[src/rtl/square_motion_ctrl_pkg.sv]
// Shared constants and FSM encoding for the bouncing-square motion controller,
// also used by the VGA timing generator and the render stage.
package square_motion_ctrl_pkg;

    localparam int unsigned H_RES = 640;
    localparam int unsigned V_RES = 480;
    localparam int unsigned SIZE  = 32;

    typedef enum logic [1:0] {
        IDLE     = 2'd0,
        WAIT     = 2'd1,
        UPDATE_X = 2'd2,
        UPDATE_Y = 2'd3
    } state_e;

endpackage

[src/rtl/square_motion_ctrl_axis_bounce.sv]
// One axis of square motion: position/direction register with clamp-and-bounce
// at both screen edges. Direction 1 = increasing coordinate.
module axis_bounce #(
    parameter int unsigned EXTENT = 640,
    parameter int unsigned SIZE   = 32
) (
    input  logic       clk,
    input  logic       rst_i,
    input  logic       update_i,
    input  logic [2:0] step_i,
    output logic [9:0] pos_o
);

    logic [9:0]  pos_q, pos_d;
    logic        dir_q, dir_d;
    logic [10:0] pos_w, step_w, far_edge_w;

    // 11-bit arithmetic so far_edge cannot wrap near the right/bottom edge
    assign pos_w      = {1'b0, pos_q};
    assign step_w     = {8'd0, step_i};
    assign far_edge_w = pos_w + 11'(SIZE) + step_w;

    always_comb begin
        pos_d = pos_q;
        dir_d = dir_q;
        if (update_i) begin
            if (dir_q) begin
                if (far_edge_w >= 11'(EXTENT)) begin
                    pos_d = 10'(EXTENT - SIZE);
                    dir_d = 1'b0;
                end else begin
                    pos_d = pos_q + 10'(step_i);
                end
            end else begin
                if (pos_w <= step_w) begin
                    pos_d = '0;
                    dir_d = 1'b1;
                end else begin
                    pos_d = pos_q - 10'(step_i);
                end
            end
        end
    end

    always_ff @(posedge clk or posedge rst_i) begin
        if (rst_i) begin
            pos_q <= 10'((EXTENT - SIZE) / 2);
            dir_q <= 1'b1;
        end else begin
            pos_q <= pos_d;
            dir_q <= dir_d;
        end
    end

    assign pos_o = pos_q;

endmodule

[src/rtl/square_motion_ctrl.sv]
// Bouncing-square sequencer: once-per-frame position update in vertical blank,
// plus the registered square_on hit flag for the render stage.
module square_motion_ctrl
    import square_motion_ctrl_pkg::*;
#(
    parameter int unsigned H_RES_P = H_RES,
    parameter int unsigned V_RES_P = V_RES,
    parameter int unsigned SIZE_P  = SIZE
) (
    input  logic       clk,
    input  logic       reset,
    input  logic       sw,
    input  logic [2:0] speed,
    input  logic       frame_tick,
    input  logic       indisplayinterval,
    input  logic [9:0] pixel_x,
    input  logic [9:0] pixel_y,
    output logic       square_on,
    output logic [9:0] sq_x,
    output logic [9:0] sq_y,
    output logic       busy
);

    state_e     state_q, state_d;
    logic [2:0] step_q, step_d;
    logic       square_on_q, square_on_d;
    logic       run_w, upd_x, upd_y, load_step;

    assign run_w = sw && (speed != 3'd0);

    always_ff @(posedge clk or posedge reset) begin
        if (reset) begin
            state_q     <= IDLE;
            step_q      <= '0;
            square_on_q <= 1'b0;
        end else begin
            state_q     <= state_d;
            step_q      <= step_d;
            square_on_q <= square_on_d;
        end
    end

    always_comb begin
        state_d = state_q;
        unique case (state_q)
            IDLE:     if (run_w) state_d = WAIT;
            WAIT: begin
                if (!run_w)                                state_d = IDLE;
                else if (frame_tick && !indisplayinterval) state_d = UPDATE_X;
            end
            UPDATE_X: state_d = UPDATE_Y;
            UPDATE_Y: state_d = run_w ? WAIT : IDLE;
            default:  state_d = IDLE;
        endcase
    end

    always_comb begin
        upd_x     = (state_q == UPDATE_X);
        upd_y     = (state_q == UPDATE_Y);
        busy      = upd_x || upd_y;
        load_step = (state_q == WAIT) && (state_d == UPDATE_X);
        step_d    = load_step ? speed : step_q;
    end

    axis_bounce #(.EXTENT(H_RES_P), .SIZE(SIZE_P)) u_axis_x (
        .clk      (clk),
        .rst_i    (reset),
        .update_i (upd_x),
        .step_i   (step_q),
        .pos_o    (sq_x)
    );

    axis_bounce #(.EXTENT(V_RES_P), .SIZE(SIZE_P)) u_axis_y (
        .clk      (clk),
        .rst_i    (reset),
        .update_i (upd_y),
        .step_i   (step_q),
        .pos_o    (sq_y)
    );

    always_comb begin
        square_on_d = indisplayinterval
                   && ({1'b0, pixel_x} >= {1'b0, sq_x})
                   && ({1'b0, pixel_x} <  {1'b0, sq_x} + 11'(SIZE_P))
                   && ({1'b0, pixel_y} >= {1'b0, sq_y})
                   && ({1'b0, pixel_y} <  {1'b0, sq_y} + 11'(SIZE_P));
    end

    assign square_on = square_on_q;

endmodule

[config.mk]
export PLATFORM = asap7
export DESIGN_NAME = square_motion_ctrl
export DESIGN_NICKNAME = d
export VERILOG_FILES = /design/src/rtl/square_motion_ctrl_pkg.sv /design/src/rtl/square_motion_ctrl_axis_bounce.sv /design/src/rtl/square_motion_ctrl.sv
export SDC_FILE = /design/constraint.sdc
export NUM_CORES = 1
export LEC_CHECK = 0
export BUFFER_PORTS_ARGS = -buffer_cell BUFx2_ASAP7_75t_R
export CORE_MARGIN = 3
export CORE_UTILIZATION = 40
export CORNER = TC
export DETAILED_ROUTE_END_ITERATION = 10
export PLACE_DENSITY_LB_ADDON = 0.12
export SLEW_MARGIN = 5
export SYNTH_ARGS = -nofsm -noshare
export SYNTH_HDL_FRONTEND = slang
export SYNTH_SLANG_ARGS = --single-unit
[constraint.sdc]
# times in ps, capacitances in fF
create_clock -name clk -period 545 [get_ports clk]
set_input_delay 54.5 -clock clk [delete_from_list [all_inputs] [get_ports clk]]
set_output_delay 54.5 -clock clk [all_outputs]
set_load 2 [all_outputs]
## Word-level counts from Yosys, hierarchy flattened

Cells that the tools add are included.

| cells by class | value |
|---|---|
| add/subtract/negate cells | 8 |
| $lt $le $gt $ge | 8 |
| equal/unequal tests | 4 |
| muxes and demuxes | 17 |
| reduce and logical (&&, ||, !) cells | 11 |

Operators by type and width:

| kind | number |
|---|---|
| 10-bit 2-to-1 mux | 6 |
| 10-bit by 6-bit adder with 11-bit output, second input constant | 2 |
| 11-bit by 3-bit adder with 11-bit output | 2 |
| 10-bit by 11-bit < comparator with 1-bit output | 2 |
| 10-bit by 3-bit adder with 10-bit output | 2 |
| 10-bit greater-or-equal comparator | 2 |
| 10-bit by 3-bit less-or-equal comparator with 1-bit output | 2 |
| 10-bit by 3-bit subtractor with 10-bit output | 2 |
| 11-bit by 10-bit greater-or-equal comparator with 1-bit output, second input constant | 1 |
| 11-bit by 9-bit greater-or-equal comparator with 1-bit output, second input constant | 1 |
| 2-bit case mux with 4 select lines | 1 |
| 1-bit logical AND | 7 |
| 1-bit 2-to-1 mux | 7 |
| 2-bit equality test, second input constant | 3 |
| 2-bit 2-to-1 mux | 3 |
| 3-bit nonzero test | 1 |
| 2-bit by 1-bit equality test with 1-bit output, second input constant | 1 |
| 2-bit logical NOT | 1 |
| 1-bit logical NOT | 1 |
| 1-bit logical OR | 1 |

| storage, ports and cells | value |
|---|---|
| register bits after elaboration | 28 |
| input port bits | 28 |
| output and inout bits | 22 |
| word-level logic and storage cells | 55 |

## Depth between registers and ports, before layout

Gate-level depths: netlist of run 1.

| logic depth | value |
|---|---|
| word-level depth | 7 |
| mapped depth | 11 |
| gate-level depth less buffers | 10 |

## Cells and area by module

A second synthesis of run 1 with hierarchy kept.

| second synthesis, totals | value |
|---|---|
| cells, all modules | 413 |
| area, all modules | 49.645 um^2 |

By module, submodules not included:

| module | instances | cells each | area an instance (um^2) | seq. area each (um^2) |
|---|---|---|---|---|
| axis_bounce at u_axis_y | 1 | 139 | 17.831 | 4.170 |
| square_motion_ctrl | 1 | 151 | 16.053 | 2.274 |
| axis_bounce at u_axis_x | 1 | 123 | 15.761 | 4.170 |

## Worst setup path after synthesis of run 1

No wires, ideal clock.

| timing | value |
|---|---|
| path type | register -> register |
| start | reg step_q[1] |
| end | reg u_axis_x.pos_q[8] (netlist: u_axis_x.pos_o[8]) |
| library setup time | 8.4 ps |
| arrival time | 402.6 ps |
| setup slack | 134.0 ps |
| stages on the path, launching flop included | 12 |
| period minus slack after synthesis | 411.0 ps |
| path through | DFFASRHQNx1 -> BUFx6f -> INVx1 -> FAx1 -> FAx1 -> INVx1 -> OA31x2 -> OA21x2 -> BUFx2 -> AO32x1 -> AO21x1 -> OA21x2 |

| on the way | value |
|---|---|
| word-level cells in the longest chain between the ends | 4 |
| elaborated cells on any way between the ends | 8 |
| classes of those cells | 3 x add/sub; 2 x order compare; 3 x mux |

Ends and longest elaborated chain:

| element | line | source |
|---|---|---|
| start, declared | square_motion_ctrl.sv:25 | `logic [2:0] step_q, step_d;` |
| start signal, assigned | square_motion_ctrl.sv:38 | `step_q <= step_d;` |
| 11-bit by 3-bit adder with 11-bit output | square_motion_ctrl_axis_bounce.sv:21 | `assign far_edge_w = pos_w + 11'(SIZE) + step_w;` |
| 11-bit by 10-bit greater-or-equal comparator with 1-bit output | square_motion_ctrl_axis_bounce.sv:28 | `if (far_edge_w >= 11'(EXTENT)) begin` |
| 10-bit 2-to-1 mux | square_motion_ctrl_axis_bounce.sv:28 |  |
| 10-bit 2-to-1 mux * | square_motion_ctrl_axis_bounce.sv:27 | `if (dir_q) begin` |
| end signal, assigned | square_motion_ctrl_axis_bounce.sv:47 | `pos_q <= 10'((EXTENT - SIZE) / 2);` |
| end signal, assigned | square_motion_ctrl_axis_bounce.sv:50 | `pos_q <= pos_d;` |
| end, declared | square_motion_ctrl_axis_bounce.sv:14 | `logic [9:0] pos_q, pos_d;` |

Every way passes the cells marked *; elsewhere a longest branch is shown, timed or not.
A chain may end at the register's enable or synchronous reset.

## Worst setup path after layout of run 1

| timing | value |
|---|---|
| start | reg step_q[2] |
| end | reg u_axis_y.pos_q[4] (netlist: u_axis_y.pos_o[4]) |

| on the way | value |
|---|---|
| word-level cells in the longest chain between the ends | 4 |
| elaborated cells on any way between the ends | 8 |
| classes of those cells | 3 x add/sub; 2 x order compare; 3 x mux |

Ends and longest elaborated chain:

| element | line |
|---|---|
| 11-bit by 3-bit adder with 11-bit output | square_motion_ctrl_axis_bounce.sv:21 |
| 11-bit by 9-bit greater-or-equal comparator with 1-bit output | square_motion_ctrl_axis_bounce.sv:28 |
| 10-bit 2-to-1 mux | square_motion_ctrl_axis_bounce.sv:28 |
| 10-bit 2-to-1 mux * | square_motion_ctrl_axis_bounce.sv:27 |
| end signal, assigned | square_motion_ctrl_axis_bounce.sv:47 |
| end signal, assigned | square_motion_ctrl_axis_bounce.sv:50 |
| end, declared | square_motion_ctrl_axis_bounce.sv:14 |

Marks and branches as above.

==> flow_summary.ini, run 1 <==
[status]
outcome = finished clean

[sta]
rsz0062_at_grt = false
finalClockSkew_ps = 5.49
hold_viol_final = 0
setup_ws_ps = 127
slew_viol_final = 0
max_freq_ghz = 2.39
finalCriticalPeriod_ps = 418
fin_setup_tns_ps = 0
setup_viol = 0
finalCritPeriodShare_pct = 76.7
slew_headroom_pct = 37.4
tightest_slew_ps = 200

[final_layout]
layout_common_cells = BUFx2 (49), INVx1 (37), AO21x1 (29)
area_growth_pct = 11.0
layout_commonest_cell = BUFx2
fin_nets = 463
drive_gt1_share_pct = 41.3
n_antenna_cell = 0

[worst_hold_path]
hp-class = in2reg
hold_start = speed[2]
min_delay_path_depth = 2

[critical_path]
critPathKind = reg2reg
worst_ep_arrival_time_ps = 476
critPathLaunch = step_q[2]$_DFFE_PP0P_
critPathMaxFanout = 15
r2r_setup_slack_ps = 127
cp-endpoint = u_axis_y.pos_o[4]$_DFFE_PP0P_
rr_startpoint = step_q[2]$_DFFE_PP0P_
endpoint_kind = flop
rr_worst_depth = 6
r2r_end = u_axis_y.pos_o[4]$_DFFE_PP0P_
critPathLaunchType = flop
required_ps = 603

[yosys]
async_flop_share_pct = 100
yosysSeqAreaShare_pct = 22.9
synth_area_um2 = 46.4
ys_warn_count = 1
synth_ff_type = DFFASRHQNx1
avgSynthCellArea_um2 = 0.124
synth_seq_cells = 28
postSynthCellCount = 374
ys_types = 39

[clock_network]
cts_sinks = 28
hold_buffers = 0
clk_pin_slew_ps = 34
root_buffer = BUFx4
clockBufferDepth = 2
cts_tree = done
cts-resized-gates = 0
clock_latency_ps = 58
post-cts-setup-buffer-count = 0
cts_buffers = 3
cts_max_level = 1

[run]
maxCapViolCount = 0

[grt]
grt_pass1_vias = 3315
grt_pass1_wl_um = 1720
grt.overflow.total = 0
grt_max_degree = 21
track_usage_pct = 4.55

[routing]
dr.pass1.iters = 4
vias_per_cell = 7.34
postRouteAntennaNets = 0
wl_um = 1100
drc = 0
wl_per_cell_um = 2.18
drtIter0Drc = 114
via_count = 3709

[power_and_ir_drop]
vdd_ir_drop_max_v = 0.00264
p_leak_uw = 0.0372
power.density_mw_per_mm2 = 10300

[floorplan]
fp.dieArea_um2 = 281
fp.dieH_um = 16.8
ios = 50
fp-row-count = 38
die_w_um = 16.8
start_util_pct = 42.3
core_area_um2 = 110

[placement]
hpwl_um = 867
place.gp.congestion = 0.557
port-buffer-count = 49
preCtsSetupSlack_ps = 132
[Yosys cell counts, types with 2 or more instances]
cell type	count	area share [%]
INVx1	37	3.5
AO21x1	29	5.5
DFFASRHQNx1	28	23
OA21x2	24	5.3
AND2x2	23	4.3
BUFx2	21	3.3
OR3x1	19	3.6
AND3x1	17	3.2
AO32x1	16	4.0
NAND2x1	16	3.0
OA211x2	16	4.0
XOR2x2	16	5.5
XNOR2x2	12	4.2
NOR2x1	11	2.1
MAJx2	9	2.5
OR2x2	9	1.7
AND4x1	8	1.8
AO221x1	6	1.9
BUFx6f	6	1.9
OAI21x1	6	1.5
AO22x1	5	1.4
AOI21x1	5	1.3
FAx1	5	2.2
AND5x1	4	1.0
NAND3x1	4	1.4
OA222x2	3	1.1
OR4x1	3	0.66
AO211x2	2	1.0
AO221x2	2	0.69
AOI22x1	2	0.63
OA22x2	2	0.63
[registers in the layout, summed over array words and instances, names as in the netlist]
name            flops
u_axis_x.pos_o     10
u_axis_y.pos_o     10
step_q              3
state_q             2
square_on           1
u_axis_x.dir_q      1
u_axis_y.dir_q      1
[per-stage QoR]
stage | std cells | area, um2 | util, % | power (uW) | hold WS, ps
2_1_floorplan | 401 | 47.5 | - | 469 | 65.2
3_5_place_dp | 501 | 51.1 | 46.6 | 505 | 73.5
5_1_grt | 505 | 51.5 | 46.9 | 559 | 13.3
4_1_cts | 505 | 51.5 | 46.9 | 536 | 14.5
3_3_place_gp | 501 | 51.1 | 46.6 | 504 | 73.1
6_report | 505 | 51.5 | 46.9 | 532 | 13.9
[where the power goes]
part / internal, uW / switching (uW)
clock network: 10.9 / 20.6
registers: 83.8 / 56.5
logic: 195 / 165
[worst min path at each step]
stage                                       endpoint  slack [ps]
final                          step_q[2]$_DFFE_PP0P_          14
after global routing           step_q[2]$_DFFE_PP0P_          13
after CTS                      step_q[2]$_DFFE_PP0P_          14
after detailed placement  u_axis_x.dir_q$_DFFE_PP1P_          74
after global placement    u_axis_x.dir_q$_DFFE_PP1P_          73
after floorplan                step_q[0]$_DFFE_PP0P_          65
[cell type report]
cell class	count	area, um2
Fill cell	610	58.2
Multi-Input combinational cell	280	31.6
Sequential cell	28	10.6
Timing Repair Buffer	52	3.83
Tap cell	76	2.22
Inverter	37	1.62
Tie cell	28	1.22
Clock buffer	3	0.306
Clock inverter	1	0.0729
[logic make-up (layout without fill, tap and decap cells)]
| group | Yosys count | count (layout) | synth area share [%] |
|---|---|---|---|
| AO/OA/AOI/OAI | 122 | 122 | 30.4 |
| AND/OR/NAND/NOR | 116 | 116 | 23.3 |
| adder cells (fa/ha/maj) | 14 | 14 | 4.75 |
| buffers and inverters | 65 | 93 | 8.87 |
| flip-flops | 28 | 28 | 22.9 |
| other | 1 | 28 | 0.0943 |
| XOR/XNOR | 28 | 28 | 9.69 |
[routing by layer]
metal,wire length [um],up-vias,track usage [%]
M7,0,-,0
M6,0,0,0
M5,37,0,1.05
M4,101,33,1.67
M3,501,179,8.61
M2,459,2071,10.7
M1,-,1426,-
[critical path, cell delays in order (launching register included)]
cell and delay, ps:
DFFASRHQNx1 124, OA211x2 61, OR5x2 68, OA21x2 33
OA211x2 51, AO221x2 41, OA211x2 35
Note: power is estimated with default switching activity, not from simulation.
==> inputs of run 2 (changes only) <==
==> constraint.sdc (replaced) <==
# times in ps, capacitances in fF
create_clock -name clk -period 390 [get_ports clk]
set_input_delay 39 -clock clk [delete_from_list [all_inputs] [get_ports clk]]
set_output_delay 39 -clock clk [all_outputs]
set_load 2 [all_outputs]
==> flow_summary.ini, run 2 (synthesis results as in run 1) <==
[grt]
grt_pass1_vias = 3446
track_usage_pct = 4.70
grt_pass1_wl_um = 1760
grt_max_degree = 21
grt.overflow.total = 0

[floorplan]
start_util_pct = 42.3
fp.dieArea_um2 = 281
core_area_um2 = 110
ios = 50
fp-row-count = 38
die_w_um = 16.8
fp.dieH_um = 16.8

[power_and_ir_drop]
p_leak_uw = 0.0400
vdd_ir_drop_max_v = 0.00452
power.density_mw_per_mm2 = 14600

[critical_path]
required_ps = 445
cp_slowest_cell = DFFASRHQNx1
cpPeakStageDelay_ps = 66
critPathLaunchType = flop
rr_worst_depth = 10
worst_ep_arrival_time_ps = 406
crit_buf_inv = 2
critPathTopFamily = compound AO/OA/AOI/OAI gates
critPathMaxFanout = 12
cp_num_cells = 10
crit_path_cell_trace = INVx1 > AND2x2 > FAx1 > FAx1 > INVx1 > OA31x2 > OA21x2 > AO21x1 > AO32x1 > AO221x1
endpoint_kind = flop
critPathKind = reg2reg

[routing]
via_count = 3801
wl_per_cell_um = 2.16
dr.pass1.iters = 4
drtIter0Drc = 99
wl_m4_um = 114
drc = 0
postRouteAntennaNets = 0
wl_um = 1130
vias_per_cell = 7.25
wl_m2_um = 459
route.m3.wl_um = 528

[clock_network]
clk_pin_slew_ps = 34
cts_tree = done
root_buffer = BUFx4
cts_buffers = 3
cts-resized-gates = 0
cts_sinks = 28
clock_latency_ps = 59
cts_max_level = 1
clockBufferDepth = 2
post-cts-setup-buffer-count = 0

[final_layout]
layout_common_cells = BUFx2 (52), INVx1 (36), AO21x1 (29)
fin_nets = 482
final_area_um2 = 53.2
n_fill_cell = 621
layout_commonest_cell = BUFx2
drive_gt1_share_pct = 44.0
area_growth_pct = 14.8
n_antenna_cell = 0

[sta]
max_freq_ghz = 2.85
finalClockSkew_ps = 4.34
hold_ws_ps = 13.9
hold_viol_final = 0
slew_viol_final = 0
finalCritPeriodShare_pct = 90.1
setup_viol = 0
fin_setup_tns_ps = 0
slew_headroom_pct = 35.8
finalCriticalPeriod_ps = 351
rsz0062_at_grt = false
tightest_slew_ps = 205

[placement]
placed_area_um2 = 52.5
place.gp.congestion = 0.532
port-buffer-count = 49
hpwl_um = 902

[run]
maxCapViolCount = 0

[worst_hold_path]
min_delay_path_depth = 4
hp-class = in2reg

[status]
outcome = finished clean
==> run 2: cell types whose count changed in the layout (fill, tap and decap cells not counted), sizes merged <==
cell	delta
BUF	+20
INV	-1
==> run 2: metal layers <==
metal | vias to the layer above | part of all wire, % | track usage [%]
M3 | 205 | 47 | 9.02
M2 | 2096 | 41 | 11.0
M7 | - | 0 | 0
M5 | 0 | 2.6 | 1.01
M1 | 1466 | - | -
M4 | 34 | 10 | 1.75
M6 | 0 | 0 | 0
==> run 2: final timing paths <==
kind                            slack [ps]                             to                  startpoint
worst max register to register          39  u_axis_x.pos_o[5]$_DFFE_PP1P_       step_q[0]$_DFFE_PP0P_
worst min-delay path                    14           state_q[0]$_DFF_PP0_                          sw
max in group asynchronous              267  u_axis_x.pos_o[2]$_DFFE_PP0P_                       reset
min in group asynchronous               24            square_on$_DFF_PP0_                       reset
worst max-delay path                    39  u_axis_x.pos_o[5]$_DFFE_PP1P_       step_q[0]$_DFFE_PP0P_
worst min register to register          73     u_axis_x.dir_q$_DFFE_PP1P_  u_axis_x.dir_q$_DFFE_PP1P_
==> run 2: cell type report <==
| class | instances | area [um2] | share of cell area, % |
|---|---|---|---|
| inverters | 37 | 1.65 | 3.10 |
| clock buffers | 4 | 0.481 | 0.904 |
| well taps | 76 | 2.22 | 4.16 |
| flip-flops and latches | 28 | 10.6 | 19.9 |
| tie cells | 28 | 1.22 | 2.30 |
| multi-input cells | 280 | 31.6 | 59.4 |
| repair buffers | 71 | 5.45 | 10.2 |
==> run 2: timing repair <==
item / in CTS / in global routing
hold buffers: 2 / 1
setup endpoints to repair: 0 / 0
endpoints found under the hold margin: 2 / 1
==> run 2: tightest hold or removal path: stages <==
cell	delay (ps)
BUFx2	15
NAND2x1	13
NAND2x1	8
OA21x2	16
==> run 2: through the flow <==
stage,setup WS (ps),total power (uW),utilization (%),std cells
floorplan,2.76,657,-,401
global placement,46.3,732,47.9,517
detailed placement,41.9,733,47.9,517
CTS,40.4,783,48.5,523
global route,23.9,817,48.5,524
finish,38.5,780,48.5,524
==> run 2: report_power, final <==
group	switching, uW	leakage (uW)	internal (uW)
combinational	273	0.0345	295
sequential	43.6	0.00490	117
clock	28.6	0.000597	22.7
==> inputs of run 3 (changes only) <==
--- a/config.mk
+++ b/config.mk
@@ -6,11 +6,12 @@
 export NUM_CORES = 1
 export LEC_CHECK = 0
 export BUFFER_PORTS_ARGS = -buffer_cell BUFx2_ASAP7_75t_R
-export CORE_MARGIN = 3
+export CORE_MARGIN = 2
 export CORE_UTILIZATION = 40
 export CORNER = TC
 export DETAILED_ROUTE_END_ITERATION = 10
 export PLACE_DENSITY_LB_ADDON = 0.12
+export RECOVER_POWER = 50
 export SLEW_MARGIN = 5
 export SYNTH_ARGS = -nofsm -noshare
 export SYNTH_HDL_FRONTEND = slang
==> flow_summary.ini, run 3 (synthesis results as in run 1) <==
[status]
outcome = finished clean

[clock_network]
clk_pin_slew_ps = 31
cts_sinks = 28
clockBufferDepth = 2
cts_max_level = 1
root_buffer = BUFx4
cts_tree = done
cts-resized-gates = 0
clock_latency_ps = 57
cts_buffers = 3

[routing]
wl_per_cell_um = 2.10
dr.pass1.iters = 4
via_count = 3820
drc = 0
wl_um = 1110
vias_per_cell = 7.25
postRouteAntennaNets = 0
drtIter0Drc = 133

[sta]
setup_viol = 0
fin_setup_tns_ps = 0
slew_viol_final = 0
finalCritPeriodShare_pct = 97.0
hold_viol_final = 0
finalCriticalPeriod_ps = 378
finalClockSkew_ps = 3.65
tightest_slew_ps = 192
rsz0062_at_grt = false
max_freq_ghz = 2.64
slew_headroom_pct = 40.1

[power_and_ir_drop]
pwr-share-seq_pct = 20.8
power.density_mw_per_mm2 = 14500
switching_share_pct = 44.7
internal_power_uw = 426
clockPowerShare_pct = 5.4
vdd_ir_drop_max_v = 0.00369
power.share.combinational_pct = 73.8
p_switching_uw = 345
p_leak_uw = 0.0398

[floorplan]
fp.dieArea_um2 = 218
fp-row-count = 39
fp.dieH_um = 14.8
start_util_pct = 41.2
ios = 50
die_w_um = 14.8
core_area_um2 = 113

[critical_path]
cpPeakStageDelay_ps = 100
rr_startpoint = step_q[1]$_DFFE_PP0P_
endpoint_kind = flop
timing.critical_path.mode_cell = OA211x2
worst_ep_arrival_time_ps = 432
critPathMaxFanout = 11
crit_path_cell_trace = OA211x2 > OR5x2 > OA21x2 > OA211x2 > AO221x2 > OA211x2
critPathLaunchType = flop
cp_slowest_cell = DFFASRHQNx1
r2r_setup_slack_ps = 12
r2r_end = u_axis_y.pos_o[4]$_DFFE_PP0P_
rr_worst_depth = 6
critPathKind = reg2reg
required_ps = 444

[placement]
placed_cells = 521
hpwl_um = 878
port-buffer-count = 49
place.gp.congestion = 0.577

[final_layout]
layoutNonFillerInstCount = 527
drive_gt1_share_pct = 44.1
fin_nets = 484
area_growth_pct = 14.8
multiInputGateArea_um2 = 31.6
register_area_um2 = 10.6
n_fill_cell = 654
n_antenna_cell = 0
layout_common_cells = BUFx2 (57), INVx1 (36), AO21x1 (29)
layout_commonest_cell = BUFx2

[worst_hold_path]
min_delay_path_depth = 3
hold_start = indisplayinterval
hp-class = in2reg
hold_end = square_on$_DFF_PP0_

[grt]
grt_pass1_wl_um = 1740
grt_pass1_vias = 3505
grt.overflow.total = 0
grt_max_degree = 19
track_usage_pct = 6.07

[run]
maxCapViolCount = 0
run 3: worst max-delay path: cells and delay by family (launching register included):
kind | cells | cell delay, ps
AO/OA/AOI/OAI | 5 | 216
flip-flops | 1 | 100
AND/OR/NAND/NOR | 1 | 58
run 3: layout make-up:
| type | count | share of cell area, % |
|---|---|---|
| multi-input cells | 280 | 59.4 |
| flip-flops and latches | 28 | 19.9 |
| repair buffers | 73 | 10.4 |
| well taps | 78 | 4.27 |
| inverters | 37 | 3.10 |
| tie cells | 28 | 2.30 |
| clock buffers | 3 | 0.575 |
run 3: what timing repair did:
action                                 in CTS  in global routing
endpoints found under the hold margin       0                  3
hold buffers                                0                  3
setup buffers                               0                  0
run 3: power by group through the flow:
stage	registers, uW	logic, uW	clock network, uW
floorplan	146	510	0
global placement	164	571	0
detailed placement	164	572	0
CTS	161	574	42.1
global route	164	597	44.4
finish	161	570	41.4
run 3: worst max-delay path by stage:
stage | cells past startpoint | slack, ps | to | startpoint
floorplan | 11 | 3 | u_axis_x.pos_o[8]$_DFFE_PP1P_ | step_q[1]$_DFFE_PP0P_
global placement | 6 | 19 | u_axis_y.pos_o[4]$_DFFE_PP0P_ | step_q[1]$_DFFE_PP0P_
detailed placement | 6 | 17 | u_axis_y.pos_o[4]$_DFFE_PP0P_ | step_q[1]$_DFFE_PP0P_
CTS | 6 | 12 | u_axis_y.pos_o[4]$_DFFE_PP0P_ | step_q[1]$_DFFE_PP0P_
global route | 6 | 6 | u_axis_y.pos_o[4]$_DFFE_PP0P_ | step_q[1]$_DFFE_PP0P_
finish | 6 | 12 | u_axis_y.pos_o[4]$_DFFE_PP0P_ | step_q[1]$_DFFE_PP0P_
run 3: metal layers:
metal / part of all wire [%] / GRT usage (%) / wire length [um]
M7: 0 / 0 / 0
M6: 0 / 0 / 0
M5: 3.3 / 1.50 / 36
M4: 6.6 / 1.61 / 73
M3: 48 / 12.2 / 536
M2: 42 / 14.1 / 461
run 3: stage by stage:
| step | total power, uW | cell area (um2) | util [%] | hold WS (ps) | setup slack [ps] |
|---|---|---|---|---|---|
| after floorplan | 657 | 47.6 | - | 49.7 | 2.76 |
| after global placement | 734 | 52.8 | 46.9 | 67.5 | 18.7 |
| after detailed placement | 736 | 52.8 | 46.9 | 67.7 | 16.7 |
| after CTS | 777 | 53.1 | 47.1 | 0.140 | 12.0 |
| after global routing | 806 | 53.2 | 47.3 | 15.9 | 5.66 |
| final | 772 | 53.2 | 47.3 | 17.2 | 11.9 |
